File: src/rtl/seven_seg_scan_driver_pkg.sv
// Shared types and segment tables for the seven-segment scan driver.
// Patterns are active-high with segment a in the MSB: {a,b,c,d,e,f,g}.
package seven_seg_pkg;

  typedef logic [3:0] nibble_t;
  typedef logic [6:0] seg_t;

  // All segments dark (active-high form).
  localparam seg_t SEG_BLANK = 7'h00;

  // Hex glyphs 0..F: 0 1 2 3 4 5 6 7 8 9 A b C d E F.
  localparam seg_t SEG_HEX [16] = '{
    7'h7E, 7'h30, 7'h6D, 7'h79,
    7'h33, 7'h5B, 7'h5F, 7'h70,
    7'h7F, 7'h7B, 7'h77, 7'h1F,
    7'h4E, 7'h3D, 7'h4F, 7'h47
  };

  // Width of a counter that must hold values 0..n-1 (never zero bits wide).
  function automatic int cnt_width(input int n);
    return (n > 1) ? $clog2(n) : 1;
  endfunction

endpackage

File: src/rtl/seven_seg_scan_driver_if.sv
// Bundle of the driver's data inputs and pin outputs.
// Handshake: load is a single-cycle strobe with no ready; it is always
// accepted on the rising edge where it is high, and the data fields are
// sampled on that same edge. The display-side outputs are free-running.
interface seven_seg_scan_driver_if
  import seven_seg_pkg::*;
#(
  parameter int DIGITS = 3
);

  localparam int IDX_W = cnt_width(DIGITS);

  logic [4*DIGITS-1:0] digits_in;
  logic [DIGITS-1:0]   dots_in;
  logic [DIGITS-1:0]   blank_in;
  logic                lz_blank;
  logic                load;

  logic [DIGITS-1:0]   en_n;
  logic [6:0]          seg_n;
  logic                dp_n;
  logic                frame_done;
  logic [IDX_W-1:0]    dbg_idx;

  // Producer side: datapath block that feeds values to the display.
  modport master (
    output digits_in, dots_in, blank_in, lz_blank, load,
    input  en_n, seg_n, dp_n, frame_done, dbg_idx
  );

  // Driver side.
  modport slave (
    input  digits_in, dots_in, blank_in, lz_blank, load,
    output en_n, seg_n, dp_n, frame_done, dbg_idx
  );

endinterface

File: src/rtl/seven_seg_scan_driver_seg_hex_decode.sv
// Combinational nibble to active-high seven-segment glyph.
module seg_hex_decode
  import seven_seg_pkg::*;
(
  input  nibble_t nib_i,
  output seg_t    seg_o
);

  // Table lookup of the hex glyph.
  always_comb seg_o = SEG_HEX[nib_i];

endmodule

File: src/rtl/seven_seg_scan_driver.sv
// Time-multiplexed common-anode seven-segment driver.
// A prescaler defines digit slots; each slot starts with DEAD cycles of all
// enables off. Loaded values sit in a pending register and are promoted to
// the active register only when the scan wraps, so a frame never tears.
module seven_seg_scan_driver
  import seven_seg_pkg::*;
#(
  parameter int DIGITS      = 3,
  parameter int REFRESH_DIV = 4000,
  parameter int DEAD        = 2
)(
  input  logic                   clk,
  input  logic                   rst_n,
  seven_seg_scan_driver_if.slave bus
);

  localparam int CNT_W = cnt_width(REFRESH_DIV);
  localparam int IDX_W = cnt_width(DIGITS);
  localparam logic [CNT_W-1:0] CNT_MAX  = CNT_W'(REFRESH_DIV - 1);
  localparam logic [CNT_W-1:0] CNT_DEAD = CNT_W'(DEAD);
  localparam logic [IDX_W-1:0] IDX_MAX  = IDX_W'(DIGITS - 1);

  // Scan timing
  logic [CNT_W-1:0] cnt_q, cnt_d;
  logic [IDX_W-1:0] idx_q, idx_d;
  logic             tick;
  logic             wrap;

  // Shadow (pending) and active display registers
  logic [4*DIGITS-1:0] pend_dig_q, pend_dig_d;
  logic [DIGITS-1:0]   pend_dot_q, pend_dot_d;
  logic [DIGITS-1:0]   pend_blk_q, pend_blk_d;
  logic                pend_v_q,   pend_v_d;
  logic [4*DIGITS-1:0] act_dig_q,  act_dig_d;
  logic [DIGITS-1:0]   act_dot_q,  act_dot_d;
  logic [DIGITS-1:0]   act_blk_q,  act_blk_d;

  // Current-digit selection
  nibble_t           cur_nib;
  logic              cur_dot;
  logic              cur_blk;
  logic              cur_lz;
  logic [DIGITS-1:0] lz_mask;
  logic              above_zero;
  seg_t              cur_pat;

  // Output registers
  logic [DIGITS-1:0] en_n_q, en_n_d;
  logic [6:0]        seg_n_q, seg_n_d;
  logic              dp_n_q, dp_n_d;
  logic              fd_q, fd_d;

  // Prescaler and digit index: tick ends a slot, wrap ends a frame.
  always_comb begin
    tick  = (cnt_q == CNT_MAX);
    wrap  = tick && (idx_q == IDX_MAX);
    cnt_d = tick ? '0 : cnt_q + CNT_W'(1);
    idx_d = idx_q;
    if (tick) idx_d = wrap ? '0 : idx_q + IDX_W'(1);
  end

  // Shadow update: loads go to pending; the wrap promotes pending to active,
  // and a load coinciding with the wrap goes straight to active.
  always_comb begin
    pend_dig_d = pend_dig_q;
    pend_dot_d = pend_dot_q;
    pend_blk_d = pend_blk_q;
    pend_v_d   = pend_v_q;
    act_dig_d  = act_dig_q;
    act_dot_d  = act_dot_q;
    act_blk_d  = act_blk_q;
    if (bus.load) begin
      pend_dig_d = bus.digits_in;
      pend_dot_d = bus.dots_in;
      pend_blk_d = bus.blank_in;
      pend_v_d   = 1'b1;
    end
    if (wrap) begin
      pend_v_d = 1'b0;
      if (bus.load) begin
        act_dig_d = bus.digits_in;
        act_dot_d = bus.dots_in;
        act_blk_d = bus.blank_in;
      end else if (pend_v_q) begin
        act_dig_d = pend_dig_q;
        act_dot_d = pend_dot_q;
        act_blk_d = pend_blk_q;
      end
    end
  end

  // Leading-zero mask: a digit qualifies when it and every more-significant
  // digit are zero; digit 0 never qualifies.
  always_comb begin
    above_zero = 1'b1;
    lz_mask    = '0;
    for (int i = DIGITS - 1; i >= 0; i--) begin
      above_zero = above_zero && (act_dig_q[4*i +: 4] == 4'h0);
      lz_mask[i] = above_zero && (i != 0);
    end
  end

  // Pick the active-register fields of the digit being scanned.
  always_comb begin
    cur_nib = '0;
    cur_dot = 1'b0;
    cur_blk = 1'b0;
    cur_lz  = 1'b0;
    for (int i = 0; i < DIGITS; i++) begin
      if (int'(idx_q) == i) begin
        cur_nib = act_dig_q[4*i +: 4];
        cur_dot = act_dot_q[i];
        cur_blk = act_blk_q[i];
        cur_lz  = lz_mask[i];
      end
    end
  end

  seg_hex_decode u_dec (
    .nib_i (cur_nib),
    .seg_o (cur_pat)
  );

  // Next pin values. Segments and dot are refreshed only in the first cycle
  // of a slot, so they settle while every enable is still off.
  always_comb begin
    en_n_d = '1;
    if (cnt_q >= CNT_DEAD) begin
      for (int i = 0; i < DIGITS; i++) begin
        if (int'(idx_q) == i) en_n_d[i] = 1'b0;
      end
    end
    fd_d    = wrap;
    seg_n_d = seg_n_q;
    dp_n_d  = dp_n_q;
    if (cnt_q == '0) begin
      seg_n_d = ~((cur_blk || (bus.lz_blank && cur_lz)) ? SEG_BLANK : cur_pat);
      dp_n_d  = ~(cur_dot && !cur_blk);
    end
  end

  // State and output registers; reset darkens the pins immediately.
  always_ff @(posedge clk or negedge rst_n) begin
    if (!rst_n) begin
      cnt_q      <= '0;
      idx_q      <= '0;
      pend_dig_q <= '0;
      pend_dot_q <= '0;
      pend_blk_q <= '0;
      pend_v_q   <= 1'b0;
      act_dig_q  <= '0;
      act_dot_q  <= '0;
      act_blk_q  <= '0;
      en_n_q     <= '1;
      seg_n_q    <= 7'h7F;
      dp_n_q     <= 1'b1;
      fd_q       <= 1'b0;
    end else begin
      cnt_q      <= cnt_d;
      idx_q      <= idx_d;
      pend_dig_q <= pend_dig_d;
      pend_dot_q <= pend_dot_d;
      pend_blk_q <= pend_blk_d;
      pend_v_q   <= pend_v_d;
      act_dig_q  <= act_dig_d;
      act_dot_q  <= act_dot_d;
      act_blk_q  <= act_blk_d;
      en_n_q     <= en_n_d;
      seg_n_q    <= seg_n_d;
      dp_n_q     <= dp_n_d;
      fd_q       <= fd_d;
    end
  end

  assign bus.en_n       = en_n_q;
  assign bus.seg_n      = seg_n_q;
  assign bus.dp_n       = dp_n_q;
  assign bus.frame_done = fd_q;
  assign bus.dbg_idx    = idx_q;

endmodule

File: src/flat_wrapper.sv
// flat-port wrapper written by rule: the top's interface ports become plain ports
module seven_seg_scan_driver_flat import seven_seg_pkg::*;
#(
  parameter int DIGITS      = 3,
  parameter int REFRESH_DIV = 4000,
  parameter int DEAD        = 2
)
  (clk, rst_n, bus_digits_in, bus_dots_in, bus_blank_in, bus_lz_blank, bus_load, bus_en_n, bus_seg_n, bus_dp_n, bus_frame_done, bus_dbg_idx);
  seven_seg_scan_driver_if #(.DIGITS(DIGITS)) bus_i ();
  input  logic clk;
  input  logic rst_n;
  input wire logic [$bits(bus_i.digits_in)-1:0] bus_digits_in;
  input wire logic [$bits(bus_i.dots_in)-1:0] bus_dots_in;
  input wire logic [$bits(bus_i.blank_in)-1:0] bus_blank_in;
  input wire logic [$bits(bus_i.lz_blank)-1:0] bus_lz_blank;
  input wire logic [$bits(bus_i.load)-1:0] bus_load;
  output wire logic [$bits(bus_i.en_n)-1:0] bus_en_n;
  output wire logic [$bits(bus_i.seg_n)-1:0] bus_seg_n;
  output wire logic [$bits(bus_i.dp_n)-1:0] bus_dp_n;
  output wire logic [$bits(bus_i.frame_done)-1:0] bus_frame_done;
  output wire logic [$bits(bus_i.dbg_idx)-1:0] bus_dbg_idx;
  assign bus_i.digits_in = bus_digits_in;
  assign bus_i.dots_in = bus_dots_in;
  assign bus_i.blank_in = bus_blank_in;
  assign bus_i.lz_blank = bus_lz_blank;
  assign bus_i.load = bus_load;
  assign bus_en_n = bus_i.en_n;
  assign bus_seg_n = bus_i.seg_n;
  assign bus_dp_n = bus_i.dp_n;
  assign bus_frame_done = bus_i.frame_done;
  assign bus_dbg_idx = bus_i.dbg_idx;
  seven_seg_scan_driver #(.DIGITS(DIGITS), .REFRESH_DIV(REFRESH_DIV), .DEAD(DEAD)) u_core (.clk(clk), .rst_n(rst_n), .bus(bus_i));
endmodule
File: config.mk
export PLATFORM = ihp-sg13g2
export DESIGN_NAME = seven_seg_scan_driver_flat
export DESIGN_NICKNAME = d
export VERILOG_FILES = /design/src/rtl/seven_seg_scan_driver_pkg.sv /design/src/rtl/seven_seg_scan_driver_if.sv /design/src/rtl/seven_seg_scan_driver_seg_hex_decode.sv /design/src/rtl/seven_seg_scan_driver.sv /design/src/flat_wrapper.sv
export SDC_FILE = /design/constraint.sdc
export NUM_CORES = 1
export LEC_CHECK = 0
export ABC_AREA = 1
export BUFFER_PORTS_ARGS = -buffer_cell sg13g2_buf_2
export CAP_MARGIN = 20
export CORE_UTILIZATION = 57
export DETAILED_ROUTE_END_ITERATION = 10
export PLACE_DENSITY = 0.81
export REMOVE_ABC_BUFFERS = 1
export SKIP_CTS_REPAIR_TIMING = 1
export SYNTH_ARGS = -nofsm -noshare
export SYNTH_HDL_FRONTEND = slang
export SYNTH_SLANG_ARGS = --single-unit
File: constraint.sdc
create_clock -name clk -period 1.5 [get_ports clk]
set_clock_uncertainty 0.1 [all_clocks]
set_input_delay 0.15 -clock clk [delete_from_list [all_inputs] [get_ports clk]]
set_output_delay 0.15 -clock clk [all_outputs]
set_load 0.02 [all_outputs]
File: ihp-sg13g2_excerpts/config.mk
# Some lines of ihp-sg13g2/config.mk
# The design's config.mk overrides what is set with ?=.
export DONT_USE_CELLS += \
sg13g2_lgcp_1 \
sg13g2_sighold \
sg13g2_slgcp_1 \
sg13g2_dfrbp_2
export IO_PLACER_V ?= Metal2
export IO_PLACER_H ?= Metal3
export CORE_MARGIN ?= 17.5
export PLACE_DENSITY ?= 0.65
export MIN_ROUTING_LAYER    ?= Metal2
export MAX_ROUTING_LAYER    ?= Metal5
File: ihp-sg13g2_excerpts/tech.lef
# Some lines of ihp-sg13g2/lef/sg13g2_tech.lef
LAYER Metal2
  TYPE ROUTING ;
  DIRECTION VERTICAL ;
  PITCH 0.48 ;
  WIDTH 0.20 ;
END Metal2
LAYER Metal3
  TYPE ROUTING ;
  DIRECTION HORIZONTAL ;
  PITCH 0.42 ;
  WIDTH 0.20 ;
END Metal3
LAYER Metal4
  TYPE ROUTING ;
  DIRECTION VERTICAL ;
  PITCH 0.48 ;
  WIDTH 0.20 ;
END Metal4
LAYER Metal5
  TYPE ROUTING ;
  DIRECTION HORIZONTAL ;
  PITCH 0.42 ;
  WIDTH 0.20 ;
END Metal5
# Some lines of ihp-sg13g2/lef/sg13g2_stdcell.lef
SITE CoreSite
  CLASS CORE ;
  SIZE 0.48 BY 3.78 ;
END CoreSite
File: ihp-sg13g2_excerpts/setRC.tcl
# Some lines of ihp-sg13g2/setRC.tcl
# Resistance in kohm and capacitance in pF, per um of wire. Final timing uses extracted values instead.
set_layer_rc -layer Metal2 -resistance 2.53519E-03 -capacitance 1.69121E-04
set_layer_rc -layer Metal3 -resistance 1.54329E-03 -capacitance 1.82832E-04
set_layer_rc -layer Metal4 -resistance 6.31424E-04 -capacitance 1.66454E-04
set_layer_rc -layer Metal5 -resistance 6.84051E-04 -capacitance 8.57431E-05
set_wire_rc -signal -resistance 2.07259E-03 -capacitance 1.73072E-04
set_wire_rc -clock -resistance 2.48603E-03 -capacitance 1.44812E-04
File: ihp-sg13g2_excerpts/cells.lib
/* An excerpt, not the whole library; the values are those that the flow read. It holds, for a
   selection of cell families, the type with the most instances after synthesis of run 1. It also
   covers part of the worst setup path after layout of run 1. Some of that path's arcs have their
   delay table, in full. Further tables are examples, with their first few index points only.
   Everything else is left out. */
/* ihp-sg13g2/lib/sg13g2_stdcell_typ_1p20V_25C.lib */
library (sg13g2_stdcell_typ_1p20V_25C) {
  delay_model : table_lookup;
  capacitive_load_unit (1,pf);
  leakage_power_unit : "1pW";
  time_unit : "1ns";
  voltage_unit : "1V";
  nom_temperature : 25;
  nom_voltage : 1.2;
  operating_conditions (sg13g2_stdcell_typ_1p20V_25C) {
    process : 1;
    temperature : 25;
    voltage : 1.2;
  }
  lu_table_template (TIMING_DELAY_7x7ds1) {
    variable_1 : input_net_transition;
    variable_2 : total_output_net_capacitance;
  }
  power_lut_template (passive_POWER_7x1ds1) {
    variable_1 : input_transition_time;
  }
  cell (sg13g2_a21oi_1) {
    area : 9.072;
    pin (Y) {
      direction : "output";
      function : "!((A1*A2)+B1)";
      max_capacitance : 0.3;
      timing () {
        related_pin : "A1";
        timing_sense : negative_unate;
        timing_type : combinational;
        cell_fall (TIMING_DELAY_7x7ds1) {
          index_1 ("0.0186, 0.0966, 0.174, 0.3294, 0.6408, 1.263, 2.5074");
          index_2 ("0.001, 0.0234, 0.039, 0.0648, 0.108, 0.18, 0.3");
          values ( \
            "0.0394872, 0.134277, 0.198303, 0.303911, 0.480465, 0.77393, 1.26324", \
            "0.0686326, 0.176287, 0.240891, 0.346468, 0.522885, 0.816986, 1.30587", \
            "0.0868663, 0.213236, 0.281434, 0.38842, 0.564757, 0.85844, 1.34795", \
            "0.112125, 0.271752, 0.351187, 0.467424, 0.647851, 0.941855, 1.43065", \
            "0.147382, 0.359059, 0.459309, 0.598676, 0.801644, 1.10879, 1.59943", \
            "0.194549, 0.483526, 0.615471, 0.796653, 1.04631, 1.40214, 1.92879", \
            "0.256659, 0.649864, 0.832757, 1.07519, 1.40579, 1.85542, 2.48437" \
          );
        }
      }
    }
    pin (A1) {
      direction : "input";
      capacitance : 0.00301392;
    }
    pin (A2) {
      direction : "input";
      capacitance : 0.00304949;
    }
    pin (B1) {
      direction : "input";
      capacitance : 0.00287829;
    }
  }
  cell (sg13g2_dfrbpq_1) {
    area : 48.9888;
    cell_leakage_power : 510.516;
    pin (Q) {
      direction : "output";
      function : "IQ";
      max_capacitance : 0.3;
    }
    pin (CLK) {
      direction : "input";
      capacitance : 0.00276968;
      internal_power () {
        rise_power (passive_POWER_7x1ds1) {
          index_1 ("0.0186, 0.0966");
          values ( \
            "0.0110468, 0.0106605" \
          );
        }
      }
    }
    pin (D) {
      direction : "input";
      capacitance : 0.00141962;
    }
    pin (RESET_B) {
      direction : "input";
      capacitance : 0.00508666;
    }
    ff (IQ,IQN) {
      clear : "RESET_B'";
      clocked_on : "CLK";
      next_state : "D";
    }
  }
  cell (sg13g2_inv_1) {
    area : 5.4432;
    cell_leakage_power : 63.0032;
    pin (Y) {
      direction : "output";
      function : "!(A)";
      max_capacitance : 0.3;
    }
    pin (A) {
      direction : "input";
      capacitance : 0.00286745;
    }
  }
  cell (sg13g2_nand2_1) {
    area : 7.2576;
    cell_leakage_power : 81.2456;
    pin (Y) {
      direction : "output";
      function : "!(A*B)";
      max_capacitance : 0.3;
    }
    pin (A) {
      direction : "input";
      capacitance : 0.00288593;
    }
    pin (B) {
      direction : "input";
      capacitance : 0.00297812;
    }
  }
  cell (sg13g2_nor2b_1) {
    area : 9.072;
    pin (Y) {
      direction : "output";
      function : "!(A+!B_N)";
      max_capacitance : 0.3;
      timing () {
        related_pin : "A";
        timing_sense : negative_unate;
        timing_type : combinational;
        cell_fall (TIMING_DELAY_7x7ds1) {
          index_1 ("0.0186, 0.0966, 0.174, 0.3294, 0.6408, 1.263, 2.5074");
          index_2 ("0.001, 0.0234, 0.039, 0.0648, 0.108, 0.18, 0.3");
          values ( \
            "0.0218649, 0.0737125, 0.108211, 0.165156, 0.260477, 0.419347, 0.684112", \
            "0.0430792, 0.119788, 0.157283, 0.215415, 0.310776, 0.469645, 0.734273", \
            "0.0544813, 0.15415, 0.198173, 0.261727, 0.359744, 0.518857, 0.783385", \
            "0.0687593, 0.205549, 0.262289, 0.339516, 0.449647, 0.615229, 0.880707", \
            "0.0872191, 0.280762, 0.358065, 0.460062, 0.597672, 0.79008, 1.07372", \
            "0.108967, 0.384378, 0.495463, 0.635317, 0.822715, 1.06855, 1.40809", \
            "0.130693, 0.515384, 0.677396, 0.882971, 1.1426, 1.48354, 1.92662" \
          );
        }
      }
    }
    pin (A) {
      direction : "input";
      capacitance : 0.00292348;
    }
    pin (B_N) {
      direction : "input";
      capacitance : 0.00226593;
    }
  }
}
* The excerpt's cells in the synthesized netlist of run 1
Instances and area:
- nand2_1 | number 86, area of all instances 624.2 µm²
- inv_1 | number 66, area of all instances 359.3 µm²
- dfrbpq_1 | number 63, area of all instances 3086.3 µm²
- a21oi_1 | number 30, area of all instances 272.2 µm²
- nor2b_1 | number 12, area of all instances 108.9 µm²
- types not in the excerpt (19) | number 97, area of all instances 938.0 µm²
- total | number 354, area of all instances 5388.8 µm²

* Cell delays on the worst setup path of the routed design of run 1
Extracted parasitics: loads include the wires, and delays are computed at the effective capacitance, not at the whole load.
Start of the path: path type register to register, launch clock arrival 0.3269 ns
Arc by arc:
- dfrbpq_1 | pins CLK -> Q, edge in and out rise -> rise, input wire delay 0.0000 ns, input transition 0.0321 ns, fanout 6, load capacitance 0.0301 pF, cell delay 0.2466 ns
- inv_1 | pins A -> Y, edge in and out rise -> fall, input wire delay 0.0004 ns, input transition 0.1277 ns, fanout 5, load capacitance 0.0195 pF, cell delay 0.1160 ns
- nand2_2 | pins A -> Y, edge in and out fall -> rise, input wire delay 0.0001 ns, input transition 0.0918 ns, fanout 6, load capacitance 0.0348 pF, cell delay 0.1033 ns
- nor2b_1 | pins A -> Y, edge in and out rise -> fall, input wire delay 0.0004 ns, input transition 0.0910 ns, fanout 2, load capacitance 0.0101 pF, cell delay 0.0721 ns
- nor2_1 | pins A -> Y, edge in and out fall -> rise, input wire delay 0.0000 ns, input transition 0.0506 ns, fanout 1, load capacitance 0.0045 pF, cell delay 0.0725 ns
- nand2b_1 | pins B -> Y, edge in and out rise -> fall, input wire delay 0.0000 ns, input transition 0.0592 ns, fanout 6, load capacitance 0.0262 pF, cell delay 0.1625 ns
- nor2_1 | pins B -> Y, edge in and out fall -> rise, input wire delay 0.0003 ns, input transition 0.1593 ns, fanout 2, load capacitance 0.0078 pF, cell delay 0.1175 ns
- a21oi_1 | pins A1 -> Y, edge in and out rise -> fall, input wire delay 0.0001 ns, input transition 0.1007 ns, fanout 1, load capacitance 0.0056 pF, cell delay 0.0918 ns
- o21ai_1 | pins A2 -> Y, edge in and out fall -> rise, input wire delay 0.0000 ns, input transition 0.0678 ns, fanout 1, load capacitance 0.0046 pF, cell delay 0.1030 ns
- nand2_1 | pins A -> Y, edge in and out rise -> fall, input wire delay 0.0000 ns, input transition 0.0860 ns, fanout 1, load capacitance 0.0024 pF, cell delay 0.0569 ns
End of the path: arrival 1.4704 ns, required time 1.6064 ns, path slack 0.1360 ns

==> out/summary.md, run 1 <==
The design draws 0.00364 W. For this run, the top clock speed supported by timing is 733 MHz. Total power density per cell area: 557 nW/um^2. Worst hold slack across all endpoints: -0.0177 ns. Global routing used 6.95% of the available tracks across all layers. The number of slew-limit violations in the final report is 0. At the worst endpoint, the required time is 1.61 ns.

The initial standard-cell utilization of the core was 58.8%. The logs give 94 for the number of DRC markers after the initial detailed-route iteration and 9160 sq um for the core footprint. For the number of cells in the design after placement, the log shows 410. STA classifies the critical path startpoint as a flip-flop. The run finished, with violations left. In this run, synthesis produced a sequential element count of 63. The clock tree synthesis step divided the H-tree into 4 levels. Entering global routing, the biggest net connects 17 pins. After synthesis, flip-flops and latches occupy 57.3% of the total area. The number of global-route vias before repair was 2409; the top-level port count was 36. In this run the cell area measured after placement is 5810 sq um. By count the netlist is led by sg13g2_nand2_1, sg13g2_inv_1, sg13g2_dfrbpq_1. Last weighted congestion value of the routability-driven placer: 0.485.

The number of sinks driven by the clock tree is 63. Of the available clock period, the critical path in the final layout requires 90.9%. The tool flagged a number of max-cap violations equal to 0. Summed over all instances, the cell type with the most area after synthesis is sg13g2_dfrbpq_1. Clock tree synthesis inserted a total of 17 buffers.

The tools report the total routed wirelength as 8420 um. Of all nets on the critical path, the largest fanout is 6. In the final design database the tool counted 469 nets.

In this run the remaining antenna-violating nets after routing total 0. Using the TritonRoute via totals, the vias-per-cell ratio works out to 5.37. Area share of the leading cell type in the synthesized netlist: 57.3%.

The endpoint type of the worst setup path was a flip-flop. Counting along the longest clock path gives a buffer depth of 2. The half-perimeter wire length after detailed placement came out at 6430 um. Headroom to the max-slew limit came out at 90.8%. From synthesis to final layout, the design area changed by 21.4%.

The number of instances in the synthesized netlist is 354. Sorting the synthesized cells by area gives the leading types as sg13g2_dfrbpq_1, sg13g2_nand2_1, sg13g2_inv_1, sg13g2_o21ai_1, sg13g2_a21oi_1. The max-fanout violation count was 1.

The tools report the final-report hold violation count as 1. Detailed-route via count: 2396. Initial antenna violation count: 0. For this floorplan the total number of well-tap instances is 0.

In the synthesized netlist the dominant register cell turns out to be sg13g2_dfrbpq_1. Clock-pin slew was measured on the worst setup and hold paths at 0.03 ns. Cells with a size suffix above 1 make up 14.8% of the layout.

The routed design could run at a clock period as short as 1.36 ns. Measured along the y axis, the die boundary spans 132 um. TritonCTS built the clock tree. By startpoint and endpoint, the worst setup path is classified as flip-flop to flip-flop.

The first global-routing pass estimated 13500 um of wire. For this run, the detailed router's first-pass iteration total came to 4. By instance count, the leading cell after synthesis is sg13g2_nand2_1. Across the VDD grid, the largest voltage drop is 6.36 mV.

Data arrives at the worst endpoint at 1.47 ns. After synthesis, the netlist uses 24 different library cells. The synthesized area divided by synthesized cell count came out at 15.2 sq um. The tools report the post-route cell area as 6540 sq um. After synthesis the cells add up to 5390 sq um. For the pin with the worst max-slew slack, the measured transition is 0.232 ns.

The die covers 17500 sq um. The tools report the antenna diode instance count as 0. After detailed routing, the average wire length per cell comes to 18.9 um. The checks that failed: negative hold slack, max-fanout violations. Number of port buffers: 35. Row generation in the floorplan step produced 25 rows. The tools report the buffer type at the clock tree root as sg13g2_buf_4. In the routed design, unresolved DRC markers number 0. The tools report the final cell count without fillers as 446. The clock latency reported for the late side of the worst-skew pair came out at 0.33 ns.

The tightest min-delay check is of the input port to flip-flop type. After global routing the overflow that remains totals 0. For this design the static power due to leakage is 208 nW.

Overall die width: 132 um. The final-report setup violation count is 0, and the count of yosys warnings during synthesis is 1.
## area by class of cell
type	count	area (sq um)
clock buffers	17	392
clock inverters	1	5.44
fillers	416	2620
inverters	66	359
multi-input cells	217	1870
flip-flops and latches	63	3090
repair buffers	82	831
## worst max-delay path, stage by stage, from the launching register on
cell and delay (ns):
sg13g2_dfrbpq_1 0.25, sg13g2_inv_1 0.12, sg13g2_nand2_2 0.10, sg13g2_nor2b_1 0.07, sg13g2_nor2_1 0.07, sg13g2_nand2b_1 0.16, sg13g2_nor2_1 0.12, sg13g2_a21oi_1 0.09
sg13g2_o21ai_1 0.10, sg13g2_nand2_1 0.06
## per-stage QoR
stage / util (%) / TNS (ns) / setup WS, ns
floorplan: - / -3.27 / -0.182
global placement: 63.4 / 0 / 0.147
detailed placement: 63.4 / 0 / 0.0855
CTS: 67.8 / 0 / 0.0723
global route: 71.4 / -0.0182 / -0.0182
finish: 71.4 / 0 / 0.136
## cell families after synthesis
| logic type | Yosys count | synth area share [%] |
|---|---|---|
| XOR/XNOR | 3 | 0.808 |
| AO/OA/AOI/OAI | 65 | 11.0 |
| AND/OR/NAND/NOR | 149 | 22.1 |
| buffers and inverters | 74 | 8.79 |
| flip-flops | 63 | 57.3 |
## state kept, by name, summed over array words and instances, names as in the netlist
signal and flops:
u_core.act_blk_q 3, u_core.act_dig_q 12, u_core.act_dot_q 3, u_core.bus.dbg_idx 2, u_core.bus.dp_n 1, u_core.bus.en_n 3
u_core.bus.frame_done 1, u_core.bus.seg_n 7, u_core.cnt_q 12, u_core.pend_blk_q 3, u_core.pend_dig_q 12, u_core.pend_dot_q 3
u_core.pend_v_q 1
## per-layer routing
metal | GRT usage, % | wire length, um
Metal3 | 11.4 | 3670
Metal2 | 17.1 | 4630
Metal5 | 0 | 0
Metal4 | 0 | 118
## placed cells by master (no fill, tap or decap), types with 3 or more instances in the layout
cell type,netlist,final
sg13g2_nand2b_1,3,3
sg13g2_o21ai_1,34,34
sg13g2_nand3_1,16,16
sg13g2_dlygate4sd3_1,0,18
sg13g2_nand2_2,1,4
sg13g2_buf_8,3,16
sg13g2_inv_1,66,67
sg13g2_nor2_1,18,17
sg13g2_buf_2,0,36
sg13g2_nor3_1,4,3
sg13g2_buf_1,4,27
sg13g2_nand2_1,86,83
sg13g2_nor2b_1,12,11
sg13g2_dfrbpq_1,63,62
sg13g2_a21oi_1,30,30
## power by group
group,switching (W),internal (W)
logic,0.0000643,0.0000597
registers,0.00000662,0.00227
clock network,0.000438,0.000803
## path summary, 6_finish.rpt
| path | slack (ns) | start | cells past startpoint | endpoint |
|---|---|---|---|---|
| min in group asynchronous | 0.31 | rst_n | 2 | u_core.pend_dot_q[0] |
| max in group asynchronous | 0.52 | rst_n | 4 | u_core.bus.seg_n[2] |
| worst min-delay path | -0.02 | bus_digits_in[11] | 5 | u_core.pend_dig_q[11] |
| worst max-delay path | 0.14 | u_core.bus.dbg_idx[1] | 9 | u_core.bus.seg_n[4] |
| worst max register to register | 0.14 | u_core.bus.dbg_idx[1] | 9 | u_core.bus.seg_n[4] |
| worst min register to register | 0.18 | u_core.cnt_q[3] | 1 | u_core.cnt_q[3] |
(Power assumes the default switching activity.)
==> inputs of run 2 (changes only) <==
ABC_AREA = 0   (was 1)
BUFFER_PORTS_ARGS = -buffer_cell sg13g2_buf_1   (was -buffer_cell sg13g2_buf_2)
==> run 2 against run 1 <==
  * The flow finishes with violations (max-fanout violations)
  * Critical path depth down 2
  * Die area down 1.3%
  * First-iteration DRC count up 4.3%
  * Sequential share of layout area up 0.24 points
  * Global-route usage down 0.38 points
  * Worst hold slack better by 0.059 ns
  * Largest cell class unchanged
==> out/summary.md, run 2 <==
The launching point of the worst reg2reg path is u_core.cnt_q[0]. For the worst flop-to-flop path, the logic depth is 7. In the final layout, the registers with the most flip-flops are u_core.act_dig_q: 12 flops, u_core.cnt_q: 12 flops, u_core.pend_dig_q: 12 flops. The checks that failed: max-fanout violations.

In the routed layout, each cell is associated on average with a via count of 5.87. The final cell count without fillers was 350; the largest stage delay on the critical path was 0.19 ns. The critical path goes through and4_2 -> nand3_1 -> nor4_2 -> nand3_1 -> buf_8 -> buf_1 -> mux2_1. Leaving out fill and tap cells, the most frequent cells in the layout are sg13g2_buf_1, sg13g2_dfrbpq_1, sg13g2_mux2_1.

After detailed routing, the total wire length is 7990 um. Net switching is 13.7% of the power. The number of DRC markers after the initial detailed-route iteration came out at 98. The minimum clock period works out to 1.42 ns. Most frequent cell after synthesis: sg13g2_dfrbpq_1. The post-place instance area was 5750 sq um. Counting tap cells, the placed design contains a total of 305 instances. Relative to the synthesized area, the layout overhead comes to 23.2%. Synthesis inferred 63 register bits.

Half-perimeter wire length after detailed placement: 6080 um. The run gives 0.0669 ns as the setup slack after placement. The number of well taps was 0. After detailed routing, the average wire length per cell comes to 22.8 um. The simple logic cell fraction of the synthesized area is 11.3%, and the Metal2 wire length is 4260 um. The floorplan has 25 rows.

The final route contains 2053 vias. Worst min-delay path startpoint: bus_load. For the final-report setup violation count, the log shows 0. The reported leakage power came out at 212 nW. Clock tree buffer depth: 2. For the summed negative setup slack over all endpoints, the log shows 0 ns. For hold timing, the worst endpoint is u_core.pend_dig_q[3]. The worst hold path was traced through 2 stages. The switching component of the power was 0.000498 W. Leaving out fill and tap cells, the most frequent cell in the layout is sg13g2_buf_1.

For the worst setup path, the data required time is 1.60 ns. Registers are responsible for 62.6% of the overall power. Yosys attributes the largest share of cell area to sg13g2_dfrbpq_1, sg13g2_mux2_1, sg13g2_xnor2_1, sg13g2_nor2_1, sg13g2_inv_1. The run gives 0.33 ns as the clock latency reported for the late side of the worst-skew pair. Upper clock frequency limit: 703 MHz. The final layout contains 373 nets. The chip height is 131 um, and the fraction of synthesized area in multiplexers is 17.1%. The count of yosys warnings during synthesis is 1, and the number of global-route vias before repair is 2058.

After clock tree synthesis, the clock-pin slew on the worst setup and hold paths is 0.03 ns. The tools report the overall routing resource usage as 6.57%. In this run, the combinational gates consume 3.3% of the power. The commonest cells after synthesis are sg13g2_dfrbpq_1, sg13g2_mux2_1, sg13g2_inv_1, sg13g2_nor2_1, sg13g2_xnor2_1. The area share of the leading cell type in the synthesized netlist is 58.3%. The worst-case vdd ir drop is 3.83 mV, and the initial antenna violation count is 0. STA classifies the critical path startpoint as a flip-flop. In this run the cell area of the synthesized design comes to 5290 sq um. The share of total power dissipated in the clock network is 34.1%. Together, buffers and inverters on the worst path number 2. Of the total synthesized cell area, the portion taken by XOR and XNOR cells is 3.57%.

The post-route cell area was 6520 sq um. Entering global routing, the biggest net connects 17 pins. The final-report hold violation count is 0. The tools report the register-to-register setup slack as 0.08 ns. The first global-routing pass estimated 12500 um of wire.

Counting every sink on the clock net gives 63. At the pin with the least slew margin, the transition time is 0.285 ns. The number of levels in the clock H-tree was 4; the setup slack after layout was 0.0769 ns. sg13g2_dfrbpq_1 takes more of the synthesized area than any other cell.

Dominant cell type by count on the critical path: sg13g2_nand3_1. Buffers inserted during clock tree synthesis total 17. The class of the tightest hold or removal check is input port to flip-flop. The tools report the buffer type at the clock tree root as sg13g2_buf_4. The number of slew-limit violations in the final report was 0; the fraction of final layout cells sized beyond drive strength 1 was 9.71%.

Max-cap violations in this run came to 0. The maximum fanout along the worst path was 7; the top-level port count was 36. The pre-antenna-repair detailed-routing pass consisted of 4 iterations. Antenna diode instance count: 0.

TritonCTS built the clock tree. The run finished, with violations left. Counting the fill cells in the layout gives 378. Power spread over the standard cell area amounts to 559 nW/um^2. Sequential elements use 58.3% of the synthesized area. For this configuration, the core starts out at a cell density of 58.3%. At the end of routability-driven placement, the weighted congestion stood at 0.487.

Global route total overflow: 0. The number of remaining DRC errors was 0. Largest family of logic cells by synthesized area: multiplexers. Averaged over all synthesized cells, the footprint is 21.2 sq um. In this run the tool buffered the top-level ports with 35 buffer cells.

Total length of routed Metal4 wires: 215 um. After detailed routing, the Metal3 layer carries 3510 um of wire. By startpoint and endpoint, the worst setup path is classified as flip-flop to flip-flop. STA puts the critical path data arrival time at 1.53 ns. The worst max-slew margin expressed relative to the limit was 88.6%; the cell-internal power was 0.00315 W. The dominant synthesized flop cell was sg13g2_dfrbpq_1.

Measured along the x axis, the die boundary spans 131 um. The terminus of the critical flop-to-flop path is u_core.act_dig_q[3]. For the max-fanout violation count, the log shows 1. The run gives 9070 sq um as the core footprint. Family with the most delay on the worst path: simple AND/OR/NAND/NOR gates. The slowest stage of the critical path is the sg13g2_dfrbpq_2 cell. The worst setup path is captured at a flip-flop.

The logs give 17300 sq um for the area of the die and 250 for the number of instances in the synthesized netlist. The number of different library cells used by synthesis comes to 28. The synthesized netlist devotes 5.66% of its cell area to compound gates. Once detail routing completed, the nets flagged for antenna violations numbered 0.

The final critical path takes up 94.9% of the cycle.
## run 2: cell types whose count changed after synthesis, moves of 9 or more
| cell | before | now |
|---|---|---|
| sg13g2_a21oi_1 | 30 | 5 |
| sg13g2_inv_1 | 66 | 18 |
| sg13g2_mux2_1 | 0 | 50 |
| sg13g2_nand2_1 | 86 | 8 |
| sg13g2_nand3_1 | 16 | 7 |
| sg13g2_o21ai_1 | 34 | 10 |
| sg13g2_xnor2_1 | 2 | 11 |
## run 2: final cells by class
cell class / count / area [sq um] / share of cell area (%)
Inverter: 18 / 98.0 / 1.50
Multi-Input combinational cell: 157 / 2000 / 30.6
Timing Repair Buffer: 94 / 933 / 14.3
Clock buffer: 17 / 392 / 6.01
Clock inverter: 1 / 5.44 / 0.0835
Sequential cell: 63 / 3090 / 47.5
## run 2: kinds of logic after synthesis
group / Yosys count
AOI/OAI and AO/OA: 28
xor gates and xnor gates: 13
muxes: 50
and+or+nand+nor: 66
buffers and inverters: 30
DFF: 63
## run 2: worst max-delay path by stage
stage                     startpoint  depth (start not counted)  slack, ns                   to
2_1_floorplan        u_core.cnt_q[0]                          5      -0.54  u_core.act_blk_q[0]
3_3_place_gp         u_core.cnt_q[2]                          7       0.13  u_core.act_dig_q[5]
3_5_place_dp   u_core.bus.dbg_idx[0]                          7       0.07  u_core.bus.seg_n[5]
4_1_cts        u_core.bus.dbg_idx[0]                          7       0.05  u_core.bus.seg_n[5]
5_1_grt              u_core.cnt_q[9]                          7     -0.005  u_core.act_dig_q[8]
6_report             u_core.cnt_q[0]                          7       0.08  u_core.act_dig_q[3]
## run 2: routing by layer
| metal | GRT usage, % | share of wire (%) | up-vias |
|---|---|---|---|
| Metal1 | - | - | 1121 |
| Metal2 | 16.2 | 53 | 882 |
| Metal3 | 10.6 | 44 | 50 |
| Metal4 | 0.164 | 2.7 | 0 |
| Metal5 | 0 | 0 | - |
## run 2: per-stage QoR
step / total power, W / hold slack, ns / util (%)
4_1_cts: 0.00364 / -0.0847 / 67.8
5_1_grt: 0.00376 / 0.0348 / 71.9
3_3_place_gp: 0.00239 / 0.176 / 63.4
3_5_place_dp: 0.00239 / 0.180 / 63.4
2_1_floorplan: 0.00233 / 0.147 / -
6_report: 0.00365 / 0.0411 / 71.9
## run 2: power groups by stage
| stage | logic (W) | clock network [W] | registers [W] |
|---|---|---|---|
| 2_1_floorplan | 0.0000368 | 0 | 0.00230 |
| 3_3_place_gp | 0.0000917 | 0 | 0.00230 |
| 3_5_place_dp | 0.0000928 | 0 | 0.00230 |
| 4_1_cts | 0.0000940 | 0.00126 | 0.00228 |
| 5_1_grt | 0.000133 | 0.00134 | 0.00228 |
| 6_report | 0.000121 | 0.00124 | 0.00228 |
